==> src/rtl/sar_search_pkg.sv <==
// Shared constants for the sar_search8 successive-approximation controller.
package sar_search_pkg;

  localparam int SAR_WIDTH = 8;
  localparam int SAR_IDX_W = $clog2(SAR_WIDTH);

  localparam logic [0:0] ST_IDLE  = 1'b0;
  localparam logic [0:0] ST_TRIAL = 1'b1;

endpackage

==> src/rtl/sar_search8_flag_check.sv <==
// One-hot sanity check on the comparator result flags {lt, eq, gt}.
module cmp_flag_check (
  input  logic lt,
  input  logic eq,
  input  logic gt,
  output logic flag_ok
);

  // Odd parity rules out 0 and 2 set; the AND term rules out all three set.
  assign flag_ok = (lt ^ eq ^ gt) & ~(lt & eq & gt);

endmodule

==> src/rtl/sar_search8.sv <==
// Successive-approximation search controller: binary-searches the comparator's a operand, MSB first.
// Optional build macro: SAR_EARLY_EXIT_EN (finish as soon as the comparator reports equality).
module sar_search8
  import sar_search_pkg::*;
#(
  parameter int WIDTH = SAR_WIDTH
) (
  input  logic             clk,
  input  logic             rst_n,
  input  logic             start,
  output logic [WIDTH-1:0] cmp_b,
  input  logic             cmp_lt,
  input  logic             cmp_eq,
  input  logic             cmp_gt,
  output logic             busy,
  output logic             done,
  output logic [WIDTH-1:0] result,
  output logic             err
);

  localparam int IDX_W = $clog2(WIDTH);
  localparam logic [WIDTH-1:0] MSB_ONLY = {1'b1, {(WIDTH-1){1'b0}}};
  localparam logic [WIDTH-1:0] LSB_ONLY = {{(WIDTH-1){1'b0}}, 1'b1};

  logic [0:0]       state_reg;
  logic [WIDTH-1:0] cmp_b_reg;
  logic [WIDTH-1:0] acc_reg;
  logic [WIDTH-1:0] result_reg;
  logic [IDX_W-1:0] idx_reg;
  logic             busy_reg;
  logic             done_reg;
  logic             err_reg;

  logic             flag_ok;
  logic             keep;
  logic [WIDTH-1:0] acc_next;
  logic [WIDTH-1:0] bit_mask;

  cmp_flag_check u_flag_check (
    .lt      (cmp_lt),
    .eq      (cmp_eq),
    .gt      (cmp_gt),
    .flag_ok (flag_ok)
  );

  assign keep     = cmp_gt | cmp_eq;
  assign acc_next = keep ? cmp_b_reg : acc_reg;
  // Next bit to try; only meaningful while idx_reg > 0.
  assign bit_mask = LSB_ONLY << (idx_reg - IDX_W'(1));

  always_ff @(posedge clk or negedge rst_n) begin
    if (!rst_n) begin
      state_reg  <= ST_IDLE;
      cmp_b_reg  <= '0;
      acc_reg    <= '0;
      result_reg <= '0;
      idx_reg    <= IDX_W'(WIDTH-1);
      busy_reg   <= 1'b0;
      done_reg   <= 1'b0;
      err_reg    <= 1'b0;
    end else begin
      done_reg <= 1'b0;
      case (state_reg)
        ST_IDLE: begin
          // A start coinciding with the done pulse is deliberately dropped.
          if (start && !done_reg) begin
            acc_reg   <= '0;
            idx_reg   <= IDX_W'(WIDTH-1);
            cmp_b_reg <= MSB_ONLY;
            busy_reg  <= 1'b1;
            err_reg   <= 1'b0;
            state_reg <= ST_TRIAL;
          end
        end
        default: begin
          if (!flag_ok) begin
            result_reg <= acc_reg;
            err_reg    <= 1'b1;
            done_reg   <= 1'b1;
            busy_reg   <= 1'b0;
            state_reg  <= ST_IDLE;
          end
`ifdef SAR_EARLY_EXIT_EN
          else if (cmp_eq) begin
            result_reg <= cmp_b_reg;
            done_reg   <= 1'b1;
            busy_reg   <= 1'b0;
            state_reg  <= ST_IDLE;
          end
`endif
          else if (idx_reg == '0) begin
            result_reg <= acc_next;
            done_reg   <= 1'b1;
            busy_reg   <= 1'b0;
            state_reg  <= ST_IDLE;
          end else begin
            acc_reg   <= acc_next;
            cmp_b_reg <= acc_next | bit_mask;
            idx_reg   <= idx_reg - IDX_W'(1);
          end
        end
      endcase
    end
  end

  assign cmp_b  = cmp_b_reg;
  assign busy   = busy_reg;
  assign done   = done_reg;
  assign result = result_reg;
  assign err    = err_reg;

endmodule
==> config.mk <==
export PLATFORM = asap7
export DESIGN_NAME = sar_search8
export DESIGN_NICKNAME = d
export VERILOG_FILES = /design/src/rtl/sar_search_pkg.sv /design/src/rtl/sar_search8_flag_check.sv /design/src/rtl/sar_search8.sv
export SDC_FILE = /design/constraint.sdc
export NUM_CORES = 1
export LEC_CHECK = 0
export BUFFER_PORTS_ARGS = -buffer_cell BUFx4_ASAP7_75t_R
export CAP_MARGIN = 20
export CELL_PAD_IN_SITES_DETAIL_PLACEMENT = 0
export CELL_PAD_IN_SITES_GLOBAL_PLACEMENT = 1
export CORE_UTILIZATION = 25
export CORNER = WC
export DETAILED_ROUTE_END_ITERATION = 16
export PLACE_DENSITY = 0.59
export SLEW_MARGIN = 20
export SYNTH_ARGS = -nofsm -noshare
export SYNTH_HDL_FRONTEND = slang
export SYNTH_SLANG_ARGS = --single-unit
==> constraint.sdc <==
# times in ps, capacitances in fF
create_clock -name clk -period 830 [get_ports clk]
set_input_delay 166 -clock clk [delete_from_list [all_inputs] [get_ports clk]]
set_output_delay 166 -clock clk [all_outputs]
set_load 1 [all_outputs]
==> results of run 1 <==
[cells by family after synthesis]
group,Yosys count
xor+xnor,1
other cells,1
simple gates,35
buf+inv,44
compound gates,83
flops,31
[area by class of cell]
| type | count | area (µm²) |
|---|---|---|
| fill | 519 | 73.8 |
| tap | 76 | 2.22 |
| sequential | 31 | 11.8 |
| multi-input combinational | 119 | 12.6 |
| tie | 31 | 1.36 |
| inverter | 29 | 1.30 |
| timing repair buffer | 26 | 2.60 |
| clock buffer | 7 | 0.744 |
[how the worst max path moves through the flow]
stage	startpoint	to	slack [ps]	cells past startpoint
5_1_grt	state_reg	idx_reg[1]	331	4
4_1_cts	state_reg	idx_reg[0]	349	4
3_3_place_gp	cmp_eq	cmp_b[7]	278	6
3_5_place_dp	cmp_eq	cmp_b[7]	275	6
2_1_floorplan	cmp_eq	acc_reg[2]	396	7
6_report	state_reg	idx_reg[1]	352	4
[worst reg2reg max path, stage by stage, from the launching register on]
cell and delay, ps:
DFFASRHQNx1 146, AO21x1 50, OR2x2 71, OAI21x1 118, OA21x2 70
[power groups by stage]
stage	clock network, mW	registers, mW	logic, mW
final	0.0232	0.0628	0.0763
after global routing	0.0251	0.0642	0.0806
after CTS	0.0241	0.0631	0.0771
after detailed placement	0	0.0641	0.0769
after global placement	0	0.0642	0.0773
after floorplan	0	0.0594	0.0586
[layer usage]
metal / GRT usage, % / vias to the layer above
M1: - / 752
M2: 11.7 / 1124
M3: 9.19 / 94
M4: 1.39 / 24
M5: 1.91 / 0
M6: 0 / 0
M7: 0 / -
[metrics by stage]
step | setup WS, ps | instance area [µm²] | power [mW]
6_report | 352 | 32.6 | 0.162
5_1_grt | 331 | 32.6 | 0.170
4_1_cts | 349 | 32.6 | 0.164
3_5_place_dp | 275 | 31.8 | 0.141
3_3_place_gp | 278 | 31.8 | 0.141
2_1_floorplan | 396 | 28.5 | 0.118
[cells in the final DEF (no fill, tap or decap)]
| master | instances |
|---|---|
| AND3x1 | 4 |
| OA21x2 | 22 |
| TIEHIx1 | 31 |
| BUFx10 | 1 |
| AND2x2 | 2 |
| AOI21x1 | 13 |
| DFFASRHQNx1 | 31 |
| OR2x2 | 3 |
| OA33x2 | 2 |
| INVx3 | 1 |
| INVx1 | 28 |
| NOR2x1 | 4 |
| BUFx8 | 1 |
| OR4x1 | 11 |
| NOR2x2 | 1 |
| OAI21x1 | 9 |
| BUFx4 | 24 |
| XNOR2x1 | 1 |
| OA211x2 | 17 |
| AO222x2 | 2 |
| AO211x2 | 1 |
| AO21x1 | 17 |
| OR3x1 | 9 |
| BUFx2 | 7 |
| AND4x1 | 1 |
==> implementation parameters, run 1 <==
Parameter                              Value

Synthesis
  Most numerous cell in the Yosys netlist ... DFFASRHQNx1
  Combinational family with the most area after synthesis ... compound AO/OA/AOI/OAI gates
  Mean cell area of the mapped netlist ... 0.140 µm²
  Yosys top cell area share ... 43.1%
  Post-synthesis instance total ... 195
  Cells taking the most area after synthesis ... DFFASRHQNx1, OA21x2, OA211x2
  Number of distinct library cells after synthesis ... 24
  XOR/XNOR share of the synthesized area ... 0.642%
  Synth Flop Type ... DFFASRHQNx1
  Flip-flop and latch count after synthesis ... 31
  Biggest area consumer among synthesized cells ... DFFASRHQNx1
  Warnings from Yosys ... 1
  Share of async-settable or async-resettable flops after synthesis ... between 90% and 100%
  Cell Area, Synth ... 27.2 µm²
  Cell types with the highest counts after synthesis ... DFFASRHQNx1, INVx1, OA21x2
  Portion of the post-synthesis area used by sequential elements ... 43.1%
  Synthesized-area fraction occupied by adder cells ... 0%
  Compound-Gate Fraction of Synth Area ... 33.6%
  Basic-gate share of the synthesized area counting and, or, nand and nor cells ... between 10% and 20%

Pwr
  P per Cell Area ... roughly 5000 nW/µm²
  Internal Dissipation ... 0.104 mW
  Switching part of the total ... 35.5%
  Switching Power ... 0.0576 mW
  Share of total power in sequential cells ... 38.7%
  Leakage ... 315 nW
  Combinational share of power ... 47.0%
  Worst VDD drop ... 1.33 mV
  Share of total power in the clock network ... 14.3%

Global routing
  Vias in the first global route ... 1805
  First-pass GRT wire length ... 945 µm
  Maximum number of pins on one net before global-route repair ... 32
  Residual overflow from global routing ... 0
  Total GRT Usage ... 4.92%

CTS
  Clk Tree Root Cell ... BUFx2
  Post-CTS Setup Bufs ... 0
  Post-cts gate resize count ... 0
  Maximum clock path buffer count ... 2
  TritonCTS clock tree ... done
  Number of buffers created by CTS ... 5
  Total clock sinks ... 31
  Depth of the CTS H-tree ... 2
  Hold-fix buffer count after cts ... 0
  Clock transition at the register clock pins on the worst setup and hold paths after CTS ... between 40 and 50 ps
  Clock Latency Late Sink ... 76 ps

Final layout
  Finished Core Util ... 30.6%
  Final layout net count ... ~250
  Total inserted antenna cells ... 0
  Fraction of final layout cells sized beyond drive strength 1 ... 34.6%
  Area added between synthesis and finish ... 19.6%
  Post-route non-filler standard cell count ... 319

Die
  Chip width ... 12.4 µm
  Initial standard-cell utilization of the core ... 25.6%
  Placeable core region ... about 110 µm²
  Die Ht ... roughly 12 µm
  Site Rows ... 38
  Number of top-level pins ... 25
  Total die area ... ~150 µm²

Drt
  Total wire length after detailed routing ... approximately 600 µm
  Iteration-0 DRC count of the detailed router ... 69
  Routed Antenna Nets ... 0
  Detailed-route wire length per cell ... 1.87 µm
  Vias per cell ... between 6 and 7
  First-pass DRT Iterations ... 4
  Detailed-routing wirelength on M2 ... 250 µm
  Top Metal Used ... M5
  Vias after detailed routing ... around 2000
  Drc violations ... 0
  M3 WL post-DR ... 283 µm
  M4 wire length ... approximately 39 µm

Hold path
  Count of cells along the worst hold path ... 1
  Hold Crit Endpoint ... acc_reg[4]
  Class of the tightest hold or removal check ... flip-flop to flip-flop
  Start point of the worst min-delay path ... acc_reg[4]

STA
  Worst hold slack ... a little under 90 ps
  Time the worst path needs with I/O delays and setup ... 478 ps
  Period utilization ... 57.6%
  Max Clock Freq ... 2.09 GHz
  Slew Viols, Final ... 0
  Number of hold-slack violations in the final timing report ... 0
  Final total negative setup slack ... 0 ps
  Unrepaired setup endpoints after global routing ... false
  Largest clock skew in the final design ... around 8.1 ps
  Final Setup Violations ... 0
  Worst Tran Pin Value ... 213 ps
  Remaining max-slew budget at the tightest pin ... 33.5%

Critical path
  Worst r2r dst ... idx_reg[1]
  Number of buffer and inverter stages on the critical path ... 0
  Arr. time, crit path ... 528 ps
  Cell count of the worst reg-to-reg path ... 4
  Slowest stage cell, crit path ... DFFASRHQNx1
  Max stage delay on crit path ... approximately 150 ps
  Type of origin of the critical path ... flip-flop
  Reg2reg start ... state_reg
  Endpoint required time on the critical path ... between 800 and 900 ps
  Slack of the worst reg-to-reg path ... 352 ps
  Critical Path Sink Type ... flip-flop
  Critical path cell sequence ... AO21x1 -> OR2x2 -> OAI21x1 -> OA21x2
  Family with the most delay on the worst path ... compound AO/OA/AOI/OAI gates
  Peak fanout along the critical path ... 19
  Type of the setup path with the least slack ... flip-flop to flip-flop

Place
  IO buf count ... 24
  DPL Wire Length ... 447 µm
  Placed Cells incl. Taps ... 312
  Final Wtd Congestion ... 0.548

Run status
  Result of the run ... finished clean

Flow run
  Count of maximum capacitance violations ... 0
(Power assumes the default switching activity.)
==> run 2, diff against run 1 <==
--- a/config.mk
+++ b/config.mk
@@ -5,6 +5,7 @@
 export SDC_FILE = /design/constraint.sdc
 export NUM_CORES = 1
 export LEC_CHECK = 0
+export ABC_AREA = 1
 export BUFFER_PORTS_ARGS = -buffer_cell BUFx4_ASAP7_75t_R
 export CAP_MARGIN = 20
 export CELL_PAD_IN_SITES_DETAIL_PLACEMENT = 0
@@ -12,7 +13,7 @@
 export CORE_UTILIZATION = 25
 export CORNER = WC
 export DETAILED_ROUTE_END_ITERATION = 16
-export PLACE_DENSITY = 0.59
+export PLACE_DENSITY = 0.6
 export SLEW_MARGIN = 20
 export SYNTH_ARGS = -nofsm -noshare
 export SYNTH_HDL_FRONTEND = slang
==> constraint.sdc (replaced) <==
# times in ps, capacitances in fF
create_clock -name clk -period 430 [get_ports clk]
set_input_delay 86 -clock clk [delete_from_list [all_inputs] [get_ports clk]]
set_output_delay 86 -clock clk [all_outputs]
set_load 1 [all_outputs]
==> implementation parameters, run 2 <==
Parameter                              Value

CTS
  Hold-fix buffer count after cts ... 0
  Clock Latency Late Sink ... 79 ps
  Depth of the CTS H-tree ... 2
  Clk Tree Root Cell ... BUFx4
  Clock transition at the register clock pins on the worst setup and hold paths after CTS ... 31 ps
  Post-cts gate resize count ... 0
  Post-CTS Setup Bufs ... 0
  Total clock sinks ... 31
  TritonCTS clock tree ... done
  Number of buffers created by CTS ... 5
  Maximum clock path buffer count ... 2

Place
  DPL Wire Length ... 411 µm
  Final Wtd Congestion ... 0.509
  IO buf count ... 24
  Placed Cells incl. Taps ... 360
  Worst slack at placement ... 34.4 ps

STA
  Post-route setup slack ... 32.9 ps
  Largest clock skew in the final design ... 5.41 ps
  Worst Tran Pin Value ... 128 ps
  Unrepaired setup endpoints after global routing ... false
  Max Clock Freq ... 2.52 GHz
  Number of hold-slack violations in the final timing report ... 0
  Final Setup Violations ... 0
  Slew Viols, Final ... 0
  Final total negative setup slack ... 0 ps
  Remaining max-slew budget at the tightest pin ... 60.1%
  Time the worst path needs with I/O delays and setup ... 397 ps
  Worst hold slack ... 25.4 ps
  Period utilization ... around 90%

Drt
  Iteration-0 DRC count of the detailed router ... 39
  Vias per cell ... 5.24
  Routed Antenna Nets ... 0
  Vias after detailed routing ... 1929
  Detailed-route wire length per cell ... 1.51 µm
  First-pass DRT Iterations ... 2
  Total wire length after detailed routing ... 555 µm
  Drc violations ... 0

Global routing
  M4 usage ... about 1.7%
  M2 track demand over resource ... 10.4%
  M3 layer usage reported by global route ... 7.83%
  Grt peak-use layer ... M2
  Total GRT Usage ... 4.30%
  Maximum number of pins on one net before global-route repair ... 32
  Vias in the first global route ... 1717
  Residual overflow from global routing ... 0
  First-pass GRT wire length ... between 800 and 900 µm

Final layout
  Fraction of final layout cells sized beyond drive strength 1 ... 26.0%
  Post-route non-filler standard cell count ... 368
  Most common library cell in the layout ignoring fill and taps ... NAND2x1
  Area added between synthesis and finish ... 23.5%
  Total inserted antenna cells ... 0
  Final layout net count ... about 300
  Top library cells by usage in the layout, fill and taps aside ... NAND2x1, DFFASRHQNx1, TIEHIx1, OAI21x1, BUFx4

Die
  Total die area ... 170 µm²
  Chip width ... 13.1 µm
  Die Ht ... 13.1 µm
  Number of top-level pins ... 25
  Initial standard-cell utilization of the core ... 25.7%
  Site Rows ... 40
  Placeable core region ... about 120 µm²

Flow run
  Count of maximum capacitance violations ... 0

Synthesis
  Biggest area consumer among synthesized cells ... DFFASRHQNx1
  Mean cell area of the mapped netlist ... 0.138 µm²
  Yosys top cell area share ... 38.5%
  Post-synthesis instance total ... ~220
  Portion of the post-synthesis area used by sequential elements ... 38.5%
  Share of async-settable or async-resettable flops after synthesis ... 100%
  Cells taking the most area after synthesis ... DFFASRHQNx1, NAND2x1, OAI21x1
  Cell Area, Synth ... 30.6 µm²
  Number of distinct library cells after synthesis ... 23
  Flip-flop and latch count after synthesis ... 31
  Cell types with the highest counts after synthesis ... NAND2x1, DFFASRHQNx1, OAI21x1
  Synth Flop Type ... DFFASRHQNx1
  Warnings from Yosys ... 1
  Most numerous cell in the Yosys netlist ... NAND2x1

Hold path
  Class of the tightest hold or removal check ... input port to asynchronous set/reset pin

Critical path
  Type of origin of the critical path ... flip-flop
  Slowest stage cell, crit path ... DFFASRHQNx1
  Critical Path Sink Type ... flip-flop
  Arr. time, crit path ... 446 ps
  Peak fanout along the critical path ... 16
  Endpoint required time on the critical path ... 479 ps
  CP dominant cell by count ... NAND2x1
  Number of buffer and inverter stages on the critical path ... 3
  Critical path cell sequence ... BUFx5 -> INVx1 -> OA21x2 -> AOI21x1 -> BUFx6f -> NAND2x1 -> NAND2x1
  Max stage delay on crit path ... 107 ps
  Family with the most delay on the worst path ... buffers and inverters
  Type of the setup path with the least slack ... flip-flop to flip-flop

Pwr
  Worst VDD drop ... between 3 and 4 mV
  Final total power ... 0.413 mW
  Leakage ... 344 nW
  P per Cell Area ... around 11000 nW/µm²

Run status
  Result of the run ... finished clean
==> run 2: path summary, 6_finish.rpt <==
path                           start          to  slack, ps  cells after the start
min in group clk               start         err         75                      3
max                        state_reg  idx_reg[1]         33                      7
max in group asynchronous      rst_n  idx_reg[1]        330                      1
min reg2reg                      err         err         84                      1
min                            rst_n    cmp_b[1]         25                      1
max reg2reg                state_reg  idx_reg[1]         33                      7
==> run 2: cells by family (layout without fill, tap and decap cells) <==
| family | after synthesis | count (layout) | share of synthesized area, % |
|---|---|---|---|
| compound gates | 37 | 37 | 14.3 |
| buf+inv | 41 | 77 | 8.16 |
| flops | 31 | 31 | 38.5 |
| other cells | 1 | 31 | 0.143 |
| simple gates | 112 | 112 | 39.0 |
==> run 2: power by group <==
group,switching (mW),total (mW),internal [mW]
logic,0.143,0.237,0.0942
clock network,0.0228,0.0531,0.0303
registers,0.0200,0.122,0.102
total,0.186,0.413,0.227
==> run 2: layout make-up <==
cell class              count  area [µm²]
fillers                   581        81.2
multi-input cells         149        16.3
flip-flops and latches     31        11.8
repair buffers             37        3.60
well taps                  80        2.33
inverters                  32        1.49
tie cells                  31        1.36
clock buffers               8       0.933
==> run 2: stage by stage <==
| stage | util [%] | area, µm² |
|---|---|---|
| floorplan | - | 31.9 |
| global placement | 30.9 | 36.8 |
| detailed placement | 30.9 | 36.8 |
| CTS | 31.7 | 37.7 |
| global route | 31.7 | 37.7 |
| finish | 31.7 | 37.7 |
==> run 2: layer usage <==
layer	share of wire (%)	wire, µm
M2	43	237
M3	46	255
M4	8.6	48
M5	2.5	14
M6	0	0
M7	0	0
==> run 2: worst reg2reg max path, stage by stage, from the launching register on <==
cell and delay, ps:
DFFASRHQNx1 107, BUFx5 61, INVx1 29, OA21x2 43, AOI21x1 24, BUFx6f 56
NAND2x1 29, NAND2x1 19
==> run 3, diff against run 2 <==
--- a/config.mk
+++ b/config.mk
@@ -12,6 +12,7 @@
 export CELL_PAD_IN_SITES_GLOBAL_PLACEMENT = 1
 export CORE_UTILIZATION = 25
 export CORNER = WC
+export CTS_BUF_LIST = BUFx4_ASAP7_75t_R BUFx8_ASAP7_75t_R
 export DETAILED_ROUTE_END_ITERATION = 16
 export PLACE_DENSITY = 0.6
 export SLEW_MARGIN = 20
==> implementation parameters, run 3 (synthesis results as in run 2) <==
Parameter                              Value

Critical path
  Slowest stage cell, crit path ... DFFASRHQNx1
  CP dominant cell by count ... NAND2x1
  Reg2reg start ... state_reg
  Endpoint of the worst setup timing path ... idx_reg[1]
  Critical Path Sink Type ... flip-flop
  Cell count of the worst reg-to-reg path ... 7
  Peak fanout along the critical path ... 16
  Arr. time, crit path ... roughly 440 ps
  Critical path cell sequence ... BUFx5 -> INVx1 -> OA21x2 -> AOI21x1 -> BUFx6f -> NAND2x1 -> NAND2x1
  Type of the setup path with the least slack ... flip-flop to flip-flop
  Max stage delay on crit path ... between 100 and 150 ps
  Worst r2r dst ... idx_reg[1]
  Type of origin of the critical path ... flip-flop
  Slack of the worst reg-to-reg path ... 34 ps
  Endpoint required time on the critical path ... 478 ps
  Launch point of the critical path ... state_reg

Drt
  Vias per cell ... 5.20
  First-pass DRT Iterations ... 3
  Iteration-0 DRC count of the detailed router ... 40
  Drc violations ... 0
  Routed Antenna Nets ... 0
  Total wire length after detailed routing ... ~550 µm
  M4 wire length ... 44 µm
  Vias after detailed routing ... 1912
  Detailed-route wire length per cell ... 1.50 µm
  M3 WL post-DR ... 255 µm
  Detailed-routing wirelength on M2 ... 238 µm

Final layout
  Total area of multi-input combinational cells ... 16.3 µm²
  Top library cells by usage in the layout, fill and taps aside ... NAND2x1, DFFASRHQNx1, TIEHIx1, OAI21x1, BUFx4
  Finished Core Util ... 31.7%
  Total area of sequential cells ... 11.8 µm²
  Most common library cell in the layout ignoring fill and taps ... NAND2x1
  Final layout net count ... 293
  Area added between synthesis and finish ... 23.6%
  Filler instances ... 582
  Post-route non-filler standard cell count ... approximately 370
  Total inserted antenna cells ... 0
  Fraction of final layout cells sized beyond drive strength 1 ... 26.0%

Die
  Site Rows ... 40
  Total die area ... ~170 µm²
  Chip width ... 13.1 µm
  Number of top-level pins ... 25
  Placeable core region ... 119 µm²
  Die Ht ... 13.1 µm
  Initial standard-cell utilization of the core ... 25.7%

Place
  DPL Wire Length ... 411 µm
  Final Wtd Congestion ... 0.509
  Worst slack at placement ... 34.4 ps
  Placed Cells incl. Taps ... 360
  IO buf count ... 24

Global routing
  Vias in the first global route ... ~1700
  First-pass GRT wire length ... 898 µm
  Total GRT Usage ... about 4.3%
  Residual overflow from global routing ... 0
  Maximum number of pins on one net before global-route repair ... 32

STA
  Period utilization ... 92.1%
  Remaining max-slew budget at the tightest pin ... 60.5%
  Slew Viols, Final ... 0
  Worst Tran Pin Value ... 127 ps
  Final total negative setup slack ... 0 ps
  Final Setup Violations ... 0
  Max Clock Freq ... 2.52 GHz
  Largest clock skew in the final design ... about 5.4 ps
  Number of hold-slack violations in the final timing report ... 0
  Time the worst path needs with I/O delays and setup ... 396 ps
  Post-route setup slack ... 33.9 ps
  Unrepaired setup endpoints after global routing ... false

CTS
  Post-cts gate resize count ... 0
  Depth of the CTS H-tree ... 2
  Number of buffers created by CTS ... 5
  Maximum clock path buffer count ... 2
  Post-CTS Setup Bufs ... 0
  TritonCTS clock tree ... done
  Clk Tree Root Cell ... BUFx4
  Clock transition at the register clock pins on the worst setup and hold paths after CTS ... 31 ps
  Hold-fix buffer count after cts ... 0
  Clock Latency Late Sink ... 78 ps
  Total clock sinks ... 31

Pwr
  P per Cell Area ... 11000 nW/µm²
  Final total power ... roughly 0.41 mW
  Leakage ... 345 nW
  Worst VDD drop ... 3.54 mV

Hold path
  Class of the tightest hold or removal check ... input port to asynchronous set/reset pin

Flow run
  Count of maximum capacitance violations ... 0

Run status
  Result of the run ... finished clean
run 3: changes by cell type in the layout (fill, tap and decap cells not counted):
cell and delta:
BUFx2 -1, BUFx4 +1
run 3: critical path: cells and delay by family, from the launching register on:
kind            cells  cell delay [ps]
simple gates        2               43
flops               1              107
buf+inv             3              145
compound gates      2               66
run 3: final cells by class:
type | count | share of cell area, %
multi-input combinational | 149 | 43.1
sequential | 31 | 31.1
timing repair buffer | 37 | 9.54
tap | 80 | 6.18
inverter | 32 | 3.94
tie | 31 | 3.59
clock buffer | 8 | 2.55
run 3: metal layers:
layer	GRT usage, %	vias up	part of all wire [%]
M1	-	781	-
M2	10.2	1057	43
M3	7.83	62	46
M4	1.88	12	8.0
M5	1.28	0	2.5
M6	0	0	0
M7	0	-	0
run 3: worst min path at each step:
stage | depth (start not counted) | end | startpoint
3_3_place_gp | 1 | err | err
4_1_cts | 1 | cmp_b[1] | rst_n
6_report | 1 | cmp_b[1] | rst_n
3_5_place_dp | 1 | err | err
5_1_grt | 1 | cmp_b[6] | rst_n
2_1_floorplan | 0 | idx_reg[0] | rst_n
run 3: stage by stage:
step | hold slack, ps | instance area (µm²)
2_1_floorplan | 43.2 | 31.9
3_5_place_dp | 84.5 | 36.8
3_3_place_gp | 83.3 | 36.8
5_1_grt | 27.4 | 37.8
6_report | 26.2 | 37.8
4_1_cts | 27.1 | 37.8
run 3: power breakdown:
group	internal (mW)	total (mW)	switching, mW
sequential	0.102	0.122	0.0200
combinational	0.0942	0.237	0.143
clock	0.0317	0.0541	0.0223
total	0.228	0.414	0.185
